[src/rtl/btn_debouncer.sv]
// btn_debouncer: button input conditioner for the 25 MHz top level.
// Synchronises the raw buttons, debounces each one independently with its own
// counter, and presents clean levels plus one-cycle press/release pulses.
// Optional feature macro: BTN_AUTOREPEAT_EN adds per-button auto-repeat of
// btn_press while a button stays held.
module btn_debouncer #(
    parameter int               N_BTN           = 7,
    parameter int               DEBOUNCE_CYCLES = 250000,
    parameter int               CNT_W           = 18,
    parameter logic [N_BTN-1:0] INVERT_MASK     = 7'b0000001,
    parameter int               REPEAT_DELAY    = 12500000,
    parameter int               REPEAT_PERIOD   = 2500000
) (
    input  logic             clk_25mhz,
    input  logic             reset_n,
    input  logic [N_BTN-1:0] btn,
    output logic [N_BTN-1:0] btn_level,
    output logic [N_BTN-1:0] btn_press,
    output logic [N_BTN-1:0] btn_release
);

    // Count value at which a pending change is accepted.
    localparam logic [CNT_W-1:0] CNT_LAST = CNT_W'(DEBOUNCE_CYCLES - 1);

    logic [N_BTN-1:0] sync1_reg;
    logic [N_BTN-1:0] sync2_reg;
    logic [N_BTN-1:0] sync;

    // Two-flop synchroniser; resets to the idle board level so the logical value is 0.
    always_ff @(posedge clk_25mhz or negedge reset_n) begin
        if (!reset_n) begin
            sync1_reg <= INVERT_MASK;
            sync2_reg <= INVERT_MASK;
        end else begin
            sync1_reg <= btn;
            sync2_reg <= sync1_reg;
        end
    end

    // Logical input: 1 means pressed regardless of board polarity.
    assign sync = sync2_reg ^ INVERT_MASK;

    genvar gi;
    generate
        for (gi = 0; gi < N_BTN; gi = gi + 1) begin : g_btn
            logic [CNT_W-1:0] cnt_reg;
            logic             level_reg;
            logic             press_reg;
            logic             release_reg;
            logic             accept;
            logic             rpt_fire;

            // The pending change has been stable long enough this cycle.
            assign accept = (sync[gi] != level_reg) && (cnt_reg == CNT_LAST);

`ifdef BTN_AUTOREPEAT_EN
            localparam int RPT_MAX = (REPEAT_DELAY > REPEAT_PERIOD) ? REPEAT_DELAY : REPEAT_PERIOD;
            localparam int RPT_W   = $clog2(RPT_MAX + 1);
            localparam logic [RPT_W-1:0] RPT_DELAY_LAST  = RPT_W'(REPEAT_DELAY - 1);
            localparam logic [RPT_W-1:0] RPT_PERIOD_LAST = RPT_W'(REPEAT_PERIOD - 1);

            logic [RPT_W-1:0] rpt_reg;
            logic             repeating_reg;
            logic [RPT_W-1:0] rpt_target;

            // First repeat waits the long delay, later ones the short period.
            assign rpt_target = repeating_reg ? RPT_PERIOD_LAST : RPT_DELAY_LAST;
            // An accepted transition (release in particular) always wins over a repeat.
            assign rpt_fire   = level_reg && !accept && (rpt_reg == rpt_target);

            // Hold-time counter: cleared on each accepted press and while released.
            always_ff @(posedge clk_25mhz or negedge reset_n) begin
                if (!reset_n) begin
                    rpt_reg       <= '0;
                    repeating_reg <= 1'b0;
                end else if (accept || !level_reg) begin
                    rpt_reg       <= '0;
                    repeating_reg <= 1'b0;
                end else if (rpt_fire) begin
                    rpt_reg       <= '0;
                    repeating_reg <= 1'b1;
                end else begin
                    rpt_reg <= rpt_reg + RPT_W'(1);
                end
            end
`else
            assign rpt_fire = 1'b0;
`endif

            // Debounce: count consecutive cycles of disagreement, accept at the limit.
            always_ff @(posedge clk_25mhz or negedge reset_n) begin
                if (!reset_n) begin
                    cnt_reg     <= '0;
                    level_reg   <= 1'b0;
                    press_reg   <= 1'b0;
                    release_reg <= 1'b0;
                end else begin
                    press_reg   <= rpt_fire;
                    release_reg <= 1'b0;
                    if (sync[gi] == level_reg) begin
                        cnt_reg <= '0;
                    end else if (accept) begin
                        level_reg   <= sync[gi];
                        press_reg   <= sync[gi];
                        release_reg <= !sync[gi];
                        cnt_reg     <= '0;
                    end else begin
                        cnt_reg <= cnt_reg + CNT_W'(1);
                    end
                end
            end

            assign btn_level[gi]   = level_reg;
            assign btn_press[gi]   = press_reg;
            assign btn_release[gi] = release_reg;
        end
    endgenerate

endmodule

[config.mk]
export PLATFORM = ihp-sg13g2
export DESIGN_NAME = btn_debouncer
export DESIGN_NICKNAME = d
export VERILOG_FILES = /design/src/rtl/btn_debouncer.sv
export SDC_FILE = /design/constraint.sdc
export NUM_CORES = 1
export LEC_CHECK = 0
export ABC_AREA = 1
export ABC_CLOCK_PERIOD_IN_PS = 1500
export BUFFER_PORTS_ARGS = -buffer_cell sg13g2_buf_2
export CAP_MARGIN = 20
export CORE_MARGIN = 22
export CORE_UTILIZATION = 55
export CTS_BUF_LIST = sg13g2_buf_2
export DETAILED_ROUTE_END_ITERATION = 7
export PLACE_DENSITY = 0.79
export SETUP_SLACK_MARGIN = 0.4
export SYNTH_ARGS = -nofsm -noshare
export SYNTH_HDL_FRONTEND = slang
export SYNTH_SLANG_ARGS = --single-unit
[constraint.sdc]
create_clock -name clk_25mhz -period 1.5 [get_ports clk_25mhz]
set_input_delay 0.225 -clock clk_25mhz [delete_from_list [all_inputs] [get_ports clk_25mhz]]
set_output_delay 0.225 -clock clk_25mhz [all_outputs]
set_load 0.02 [all_outputs]
==> impl_metrics.toml, run 1 <==
[status]
status = "complete, but fails checks"
failed_checks = "fanout limit, setup timing"

[min_path]
worstHoldPathType = "flip-flop to flip-flop"
worstHoldStart = "sync1_reg[2]"
whs_path_depth = 0

[critical_path]
start_kind = "flip-flop"
r2r-start = "g_btn[1].cnt_reg[3]"
crit_path_end_kind = "flip-flop"
rr_worst_depth = 15
crit_start = "g_btn[1].cnt_reg[3]"
arrival_ps = 1880
criticalPathCategory = "flip-flop to flip-flop"
crit_fanout = 2
critPathRequiredTime_ps = 1820

[job]
drv_cap = 0

[global_routing]
grt_pass1_wl_um = 34400
track_usage_pct = 7.35
grt_max_degree = 17
gr-total-overflow = 0
antenna_found_initial = 0
grt_pass1_vias = 5898

[sta]
setup_viol = 8
tightest_slew_ps = 275
fin_ws_ps = -56.8
drv_fanout = 1
max_freq_mhz = 642
fin_crit_sh_pct = 104
layout_min_cycle_time_ps = 1560
slew_headroom_pct = 89.0
rsz0062_at_grt = "yes"
finalHoldViolCount = 0
maxSlewViolCount = 0
fin_worst_skew_ps = 44.3
hold_ws_ps = 195

[pwr]
pwr-share-clk_pct = 22.7
p_total_mw = 7.90
power_density_nw_per_um2 = 468
leakage_nw = 522
p_int_mw = 6.62
sw_frac_of_total_pct = 16.1
p_comb_share_pct = 3.4
ir_drop_mv = 10.2
switching_power_mw = 1.27
seqPwrFrac_pct = 73.9

[final_layout]
largest_reg_flops = 126
fillers = 878
drive_above_1_share_pct = 36.8
fin_util_pct = 72.8
syn_to_final_growth_pct = 30.0
antennaDiodeCount = 0
mostFrequentLayoutCells = "buf_1, dfrbpq_1, buf_2"
regArea_um2 = 7930
multiInputGateArea_um2 = 5000
layout_commonest_cell = "buf_1"
nets = 1099

[die]
die_h_um = 198
tapCellCount = 0
die_x_um = 198
ioPinCount = 30
row_count = 40
core_area_um2 = 23200
start_util_pct = 56.0
dieArea_um2 = 39000

[logic_synthesis]
seq_area_frac_synth_pct = 60.8
synth_comb_area_leader = "simple AND/OR/NAND/NOR gates"
netlist_instances = 786
synth-compound-area-share_pct = 0.769
synthSimpleGateAreaFrac_pct = 30.2
ys_ff_latch = 161
synth_nets = 795
syn_avg_cell_area_um2 = 16.5
syn_area_um2 = 13000
muxShareOfSynthArea_pct = 0
ys_types = 20
synth-xor-area-share_pct = 0.783
ys_warn_count = 1

[drt]
drt_iter0_markers = 448
dr_total_vias = 6741
drt-pass1-iter-count = 5
wl_metal3_um = 9740
routed_via_density = 6.16
routed_wirelength_um = 27700
metal2Wirelength_um = 15400
drc = 0
ant_nets = 0
wl_metal4_um = 2600
wire_per_inst_um = 25.3

[clock_network]
clkLatencyLatePin_ps = 460
clkSinkCount = 161
cts_tree = "done"
cts_buffer_depth = 3
clkTransAtPathRegs_ps = 90
cts.htree.levels = 5
cts_root_buffer = "buf_2"
cts_made_buffers = 49

[place]
dpl.hpwl_um = 12900
place.gp.congestion = 0.503
io_buffers = 29
preCtsSetupSlack_ps = -3.25
per-layer routing:
metal | track usage, % | part of all wire (%) | vias up
Metal4 | 0.172 | 9.4 | 0
Metal1 | - | - | 3254
Metal3 | 10.1 | 35 | 374
Metal2 | 20.3 | 55 | 3113
Metal5 | 0 | 0 | -
power groups by stage:
stage          clock network [mW]  logic, mW  registers (mW)
6_report                     1.79      0.271            5.84
5_1_grt                      1.97      0.292            5.82
4_1_cts                      1.71      0.204            5.83
3_5_place_dp                    0      0.162            5.93
3_3_place_gp                    0      0.159            5.93
2_1_floorplan                   0     0.0663            5.93
stage by stage:
stage                     std cells  cell area, um^2  setup TNS, ps
after global routing           1094            16900          -1840
after global placement          839            13500              0
after detailed placement        840            13500          -3.25
after CTS                      1041            15400              0
final                          1094            16900           -174
after floorplan                 786            13000              0
synth_stat cells (all sizes together):
master | instances | area, um^2
dfrbpq | 161 | 7890
nor2 | 150 | 1090
inv | 139 | 757
nor3 | 123 | 1270
nand2 | 64 | 490
buf | 28 | 203
nor4 | 27 | 294
nand4 | 23 | 250
nor2b | 20 | 203
nand3 | 17 | 154
and3 | 7 | 88.9
o21ai | 7 | 63.5
xor2 | 7 | 102
and2 | 6 | 54.4
a21oi | 4 | 36.3
nand2b | 2 | 18.1
nand3b | 1 | 12.7
cell families (layout without fill, tap and decap cells):
logic type,count (synthesis),after routing
DFF,161,161
xor gates and xnor gates,7,7
AOI/OAI and AO/OA,11,11
buffers and inverters,167,475
and+or+nand+nor,440,440
repair_timing:
action,4_1_cts,5_1_grt
hold endpoints to repair,7,0
pin swaps,32,64
setup buffers,139,53
endpoints found under the setup margin,67,115
hold buffers,7,0
resized for setup,90,204
path summary, 6_finish.rpt:
kind / slack [ps] / to
hold reg to reg: 190 / sync2_reg[2]
setup / recovery: -60 / g_btn[1].cnt_reg[7]
min in group asynchronous: 200 / g_btn[2].cnt_reg[7]
max in group asynchronous: 760 / g_btn[2].cnt_reg[13]
hold / removal: 190 / sync2_reg[2]
setup reg to reg: -60 / g_btn[1].cnt_reg[7]
final cells by class:
class	count	share of cell area, %
Timing Repair Buffer	281	15.0
Clock inverter	1	0.0323
Inverter	139	5.37
Clock buffer	54	2.91
Sequential cell	161	47.0
Multi-Input combinational cell	458	29.7
critical path, cell delays in order (launching register included):
cell,delay (ps)
dfrbpq_1,240
inv_1,60
nor3_2,90
nand4_1,120
buf_2,120
buf_1,70
buf_1,60
buf_1,70
buf_1,70
buf_1,70
buf_1,60
buf_1,70
buf_2,90
nor2_2,80
buf_2,100
nor3_2,40
(Power assumes the default switching activity.)
==> inputs of run 2 (changes only) <==
Settings changed: ABC_AREA 1 to default, PLACE_DENSITY 0.79 to 0.78.
==> run 2 against run 1 <==
Against the previous run:
- the flow finishes with violations (fanout limit)
- clock-buffer cell count fell by 5
- global-route usage down 0.28 points
- clock skew down 20 ps
- area after synthesis increased by 11%
- register-to-register slack improved by 390 ps
- critical endpoint is now g_btn[1].cnt_reg[17]
- largest cell class unchanged
==> impl_metrics.toml, run 2 <==
[place]
dpl.hpwl_um = 14900
place.gp.congestion = 0.484
io_buffers = 29
preCtsSetupSlack_ps = 178

[clock_network]
clkTransAtPathRegs_ps = 60
cts_buffer_depth = 3
clkLatencyLatePin_ps = 440
cts.htree.levels = 5
cts_made_buffers = 49
cts_root_buffer = "buf_2"
cts_tree = "done"
clkSinkCount = 161

[logic_synthesis]
synthTopCellsByArea = "dfrbpq_1, xnor2_1, nor2_1"
syn_area_um2 = 14400
seq_area_frac_synth_pct = 54.8
synth_nets = 805
yosysTopAreaCell = "dfrbpq_1"
ys_ff_latch = 161
syn_avg_cell_area_um2 = 18.1
ys_types = 30
ys.flop_type = "dfrbpq_1"
ys_warn_count = 1
netlist_instances = 796
yosysMostFrequentCell = "dfrbpq_1"
synth_top_area_share_pct = 54.8
yosys-top-cells-count = "dfrbpq_1, nor2_1, xnor2_1, buf_1, nor3_1"

[critical_path]
crit_fanout = 3
r2r_setup_slack_ps = 330
crit_path_end_kind = "flip-flop"
critical-path-top-delay-family = "simple AND/OR/NAND/NOR gates"
start_kind = "flip-flop"
endpoint = "g_btn[1].cnt_reg[17]"
cpMostUsedCell = "nor4_2"
criticalPathCategory = "flip-flop to flip-flop"
timing.rr.end = "g_btn[1].cnt_reg[17]"
arrival_ps = 1440
critPathRequiredTime_ps = 1770
crit_start = "g_btn[1].cnt_reg[10]"
max_stage_delay_ps = 240
crit_cells = 5
path_cells = "nand3_1 > buf_4 > nor4_2 > mux2_1 > nor4_2"
crit_path_top_delay_cell = "dfrbpq_1"
rr_worst_depth = 5
r2r-start = "g_btn[1].cnt_reg[10]"
cp_num_buf_inv = 1

[min_path]
worstHoldPathType = "flip-flop to flip-flop"

[drt]
metal2Wirelength_um = 13300
drt-pass1-iter-count = 5
ant_nets = 0
routed_wirelength_um = 23800
dr_total_vias = 6346
drt_iter0_markers = 417
wire_per_inst_um = 24.2
drc = 0
wl_metal3_um = 9190
routed_via_density = 6.46
wl_metal4_um = 1280

[status]
status = "complete, but fails checks"
failed_checks = "fanout limit"

[sta]
hold_ws_ps = 197
finalHoldViolCount = 0
fin_worst_skew_ps = 24.3
rsz0062_at_grt = "yes"
maxSlewViolCount = 0
layout_min_cycle_time_ps = 1170
fin_tns_setup_ps = 0
drv_fanout = 1
fin_crit_sh_pct = 77.9
tightest_slew_ps = 304
fin_ws_ps = 331
setup_viol = 0
max_freq_mhz = 856
slew_headroom_pct = 87.9

[die]
dieArea_um2 = 42300
ioPinCount = 30
tapCellCount = 0
die_x_um = 206
core_area_um2 = 25600
start_util_pct = 56.2
row_count = 42
die_h_um = 206

[global_routing]
antenna_found_initial = 0
gr-total-overflow = 0
track_usage_pct = 7.07
grt_pass1_vias = 5957
grt_pass1_wl_um = 36400
grt_max_degree = 17

[pwr]
p_total_mw = 7.72
leakage_nw = 665
power_density_nw_per_um2 = 468
ir_drop_mv = 4.83

[final_layout]
fin_util_pct = 64.5
nets = 992
mostFrequentLayoutCells = "buf_1, nor2_1, buf_2, dfrbpq_1, xnor2_1"
largest_reg_flops = 126
drive_above_1_share_pct = 23.6
regArea_um2 = 8000
antennaDiodeCount = 0
syn_to_final_growth_pct = 14.7
fillers = 1173
layout_commonest_cell = "buf_1"
multiInputGateArea_um2 = 6000

[job]
drv_cap = 0
[run 2: changes by cell type after synthesis, moves of 17 or more]
cell / change
and2_1: +21
nor3_1: -59
mux2_1: +18
nand2_1: -25
nor3_2: -20
buf_2: +20
nor2_1: -44
nand3_1: +17
xnor2_1: +63
xor2_1: +31
inv_1: -102
[run 2: stage by stage]
step,cell area (um^2),std cells
final,16500,982
after CTS,15600,920
after global placement,14500,811
after detailed placement,14500,811
after floorplan,14400,796
after global routing,16500,982
[run 2: worst min path at each step]
stage | start | endpoint | cells after the start
after floorplan | sync1_reg[0] | sync2_reg[0] | 0
after global placement | sync1_reg[5] | sync2_reg[5] | 0
after detailed placement | sync1_reg[0] | sync2_reg[0] | 0
after CTS | reset_n | g_btn[3].cnt_reg[12] | 1
after global routing | btn[6] | sync1_reg[6] | 2
final | sync1_reg[5] | sync2_reg[5] | 0
[run 2: cells by family after synthesis]
logic type      share of synthesized area (%)
compound gates                           1.69
xor+xnor                                 10.2
buf+inv                                  6.04
flops                                    54.8
mux                                      2.27
simple gates                             25.0
[run 2: cell type report]
| type | instances | area share [%] |
|---|---|---|
| Clock inverter | 1 | 0.0330 |
| Timing Repair Buffer | 209 | 11.2 |
| Multi-Input combinational cell | 525 | 36.4 |
| Clock buffer | 49 | 2.69 |
| Inverter | 37 | 1.22 |
| Sequential cell | 161 | 48.4 |
[run 2: routing by layer]
metal | track usage (%) | up-vias | part of all wire, %
Metal1 | - | 3164 | -
Metal2 | 19.3 | 2954 | 56
Metal5 | 0 | - | 0
Metal4 | 0.126 | 0 | 5.4
Metal3 | 9.92 | 228 | 39
[run 2: power by group]
part | total, mW | switching (mW) | internal [mW]
clock | 1.63 | 0.983 | 0.645
combinational | 0.223 | 0.136 | 0.0865
sequential | 5.87 | 0.0344 | 5.84
[run 2: timing repair]
item                                   4_1_cts  5_1_grt
setup buffers                               52       61
pin swaps                                   28       62
resized for setup                           48       84
hold buffers                                 7        1
endpoints found under the hold margin        7        2
setup endpoints to repair                   75       84
==> inputs of run 3 (changes only) <==
Settings changed: ABC_CLOCK_PERIOD_IN_PS 1500 to 1100, PLACE_DENSITY 0.78 to 0.75.
Clock period 1.5 ns to 1.1 ns, I/O delays scaled along.
==> run 3 against run 2 <==
Against the previous run:
- the run ends with fanout limit, setup timing unresolved
- clock skew rose by 13 ps
- critical path depth is 7 higher
- global-route usage is 1.4 points higher
- total power is 40% higher
- fmax fell by 3.7%
- die area did not move
- non-clock buffer count is 134 higher
- sequential share of layout area down 7.3 points
- sequential cell count is the same
- register-to-register slack worse by 440 ps
- critical endpoint is now g_btn[1].cnt_reg[3]
==> impl_metrics.toml, run 3 (synthesized netlist as in run 2, its figures left out) <==
[job]
drv_cap = 0

[global_routing]
grt_pass1_wl_um = 43100
grt_max_degree = 17
grt_pass1_vias = 6813
gr-total-overflow = 0
track_usage_pct = 8.50
antenna_found_initial = 0

[final_layout]
nets = 1126
largest_reg_flops = 126
multiInputGateArea_um2 = 6580
fillers = 902
drive_above_1_share_pct = 41.3
regArea_um2 = 8040
mostFrequentLayoutCells = "buf_1, buf_2, dfrbpq_2"
layout_commonest_cell = "buf_1"
antennaDiodeCount = 0
syn_to_final_growth_pct = 35.6

[drt]
routed_wirelength_um = 28800
drt-pass1-iter-count = 5
wire_per_inst_um = 25.7
ant_nets = 0
wl_metal4_um = 1990
routed_via_density = 6.28
metal2Wirelength_um = 16800
drc = 0
drt_iter0_markers = 459
wl_metal3_um = 9960
dr_total_vias = 7042

[clock_network]
cts_root_buffer = "buf_2"
cts_made_buffers = 49
cts_tree = "done"
clkLatencyLatePin_ps = 470
clkTransAtPathRegs_ps = 70
cts_buffer_depth = 3
clkSinkCount = 161
cts.htree.levels = 5

[die]
core_area_um2 = 25600
ioPinCount = 30
dieArea_um2 = 42300
die_h_um = 206
row_count = 42
start_util_pct = 56.2
tapCellCount = 0
die_x_um = 206

[sta]
fin_worst_skew_ps = 37.3
setup_viol = 11
tightest_slew_ps = 222
drv_fanout = 1
layout_min_cycle_time_ps = 1210
fin_ws_ps = -114
max_freq_mhz = 824
maxSlewViolCount = 0
finalHoldViolCount = 0
hold_ws_ps = 81.6
rsz0062_at_grt = "yes"
slew_headroom_pct = 91.1
fin_crit_sh_pct = 110

[pwr]
p_total_mw = 10.8
leakage_nw = 558
power_density_nw_per_um2 = 556
ir_drop_mv = 5.66

[critical_path]
rr_worst_depth = 12
criticalPathCategory = "flip-flop to flip-flop"
crit_path_end_kind = "flip-flop"
r2r_setup_slack_ps = -110
timing.rr.end = "g_btn[1].cnt_reg[3]"
critPathRequiredTime_ps = 1440
crit_fanout = 2
arrival_ps = 1550
crit_start = "g_btn[1].cnt_reg[3]"
start_kind = "flip-flop"
r2r-start = "g_btn[1].cnt_reg[3]"

[status]
failed_checks = "fanout limit, setup timing"
status = "complete, but fails checks"

[place]
place.gp.congestion = 0.492
preCtsSetupSlack_ps = -52.6
io_buffers = 29
dpl.hpwl_um = 15900

[min_path]
worstHoldPathType = "input pin to asynchronous set/reset pin"
[run 3: cell types whose count changed in the layout (fill, tap and decap cells not counted), moves of 30 or more]
cell / change
buf_8: +69
nor2_1: -47
nor3_2: +30
nor3_1: -30
nor2_2: +47
buf_1: +41
[run 3: per-layer routing]
metal / track usage, % / up-vias / share of wire (%)
Metal5: 0 / - / 0.22
Metal4: 0.315 / 9 / 6.9
Metal3: 10.9 / 347 / 35
Metal2: 24.4 / 3233 / 58
Metal1: - / 3453 / -
[run 3: worst max-delay path by stage]
stage,endpoint,slack (ps),depth (start not counted)
2_1_floorplan,g_btn[2].level_reg,40,7
3_3_place_gp,g_btn[2].cnt_reg[15],20,5
3_5_place_dp,g_btn[2].cnt_reg[12],-50,5
4_1_cts,g_btn[1].cnt_reg[15],-30,6
5_1_grt,g_btn[1].cnt_reg[3],-180,12
6_report,g_btn[1].cnt_reg[3],-110,12
[run 3: stage by stage]
stage	cell area [um^2]	setup TNS, ps	utilization (%)	std cells
floorplan	15000	0	-	796
global route	19500	-1900	76.3	1122
CTS	18700	-94.1	73.0	1075
detailed placement	15500	-265	60.5	887
finish	19500	-535	76.3	1122
global placement	15500	0	60.5	887
[run 3: critical path: stages (launching register included)]
cell and delay [ps]:
dfrbpq_2 200, buf_2 80, buf_1 70, buf_1 70, buf_2 70, buf_2 70
buf_1 60, buf_1 70, buf_1 70, buf_1 70, buf_2 80, xor2_1 110
nor2_1 80
[run 3: report_power, final]
group / internal (mW) / total, mW / switching, mW
sequential: 7.96 / 7.99 / 0.0354
combinational: 0.199 / 0.445 / 0.245
clock: 0.986 / 2.41 / 1.42
total: 9.14 / 10.8 / 1.71
[run 3: final cells by class]
cell class / instances / share of cell area [%]
clock buffer: 55 / 2.56
timing repair buffer: 343 / 21.5
clock inverter: 1 / 0.0279
inverter: 37 / 1.03
sequential: 161 / 41.2
multi-input combinational: 525 / 33.7
[run 3: what timing repair did]
action | in CTS | in global routing
setup endpoints to repair | 164 | 168
setup buffers | 125 | 47
hold buffers | 7 | 0
resized for setup | 274 | 86
endpoints found under the hold margin | 7 | 0
pin swaps | 128 | 91
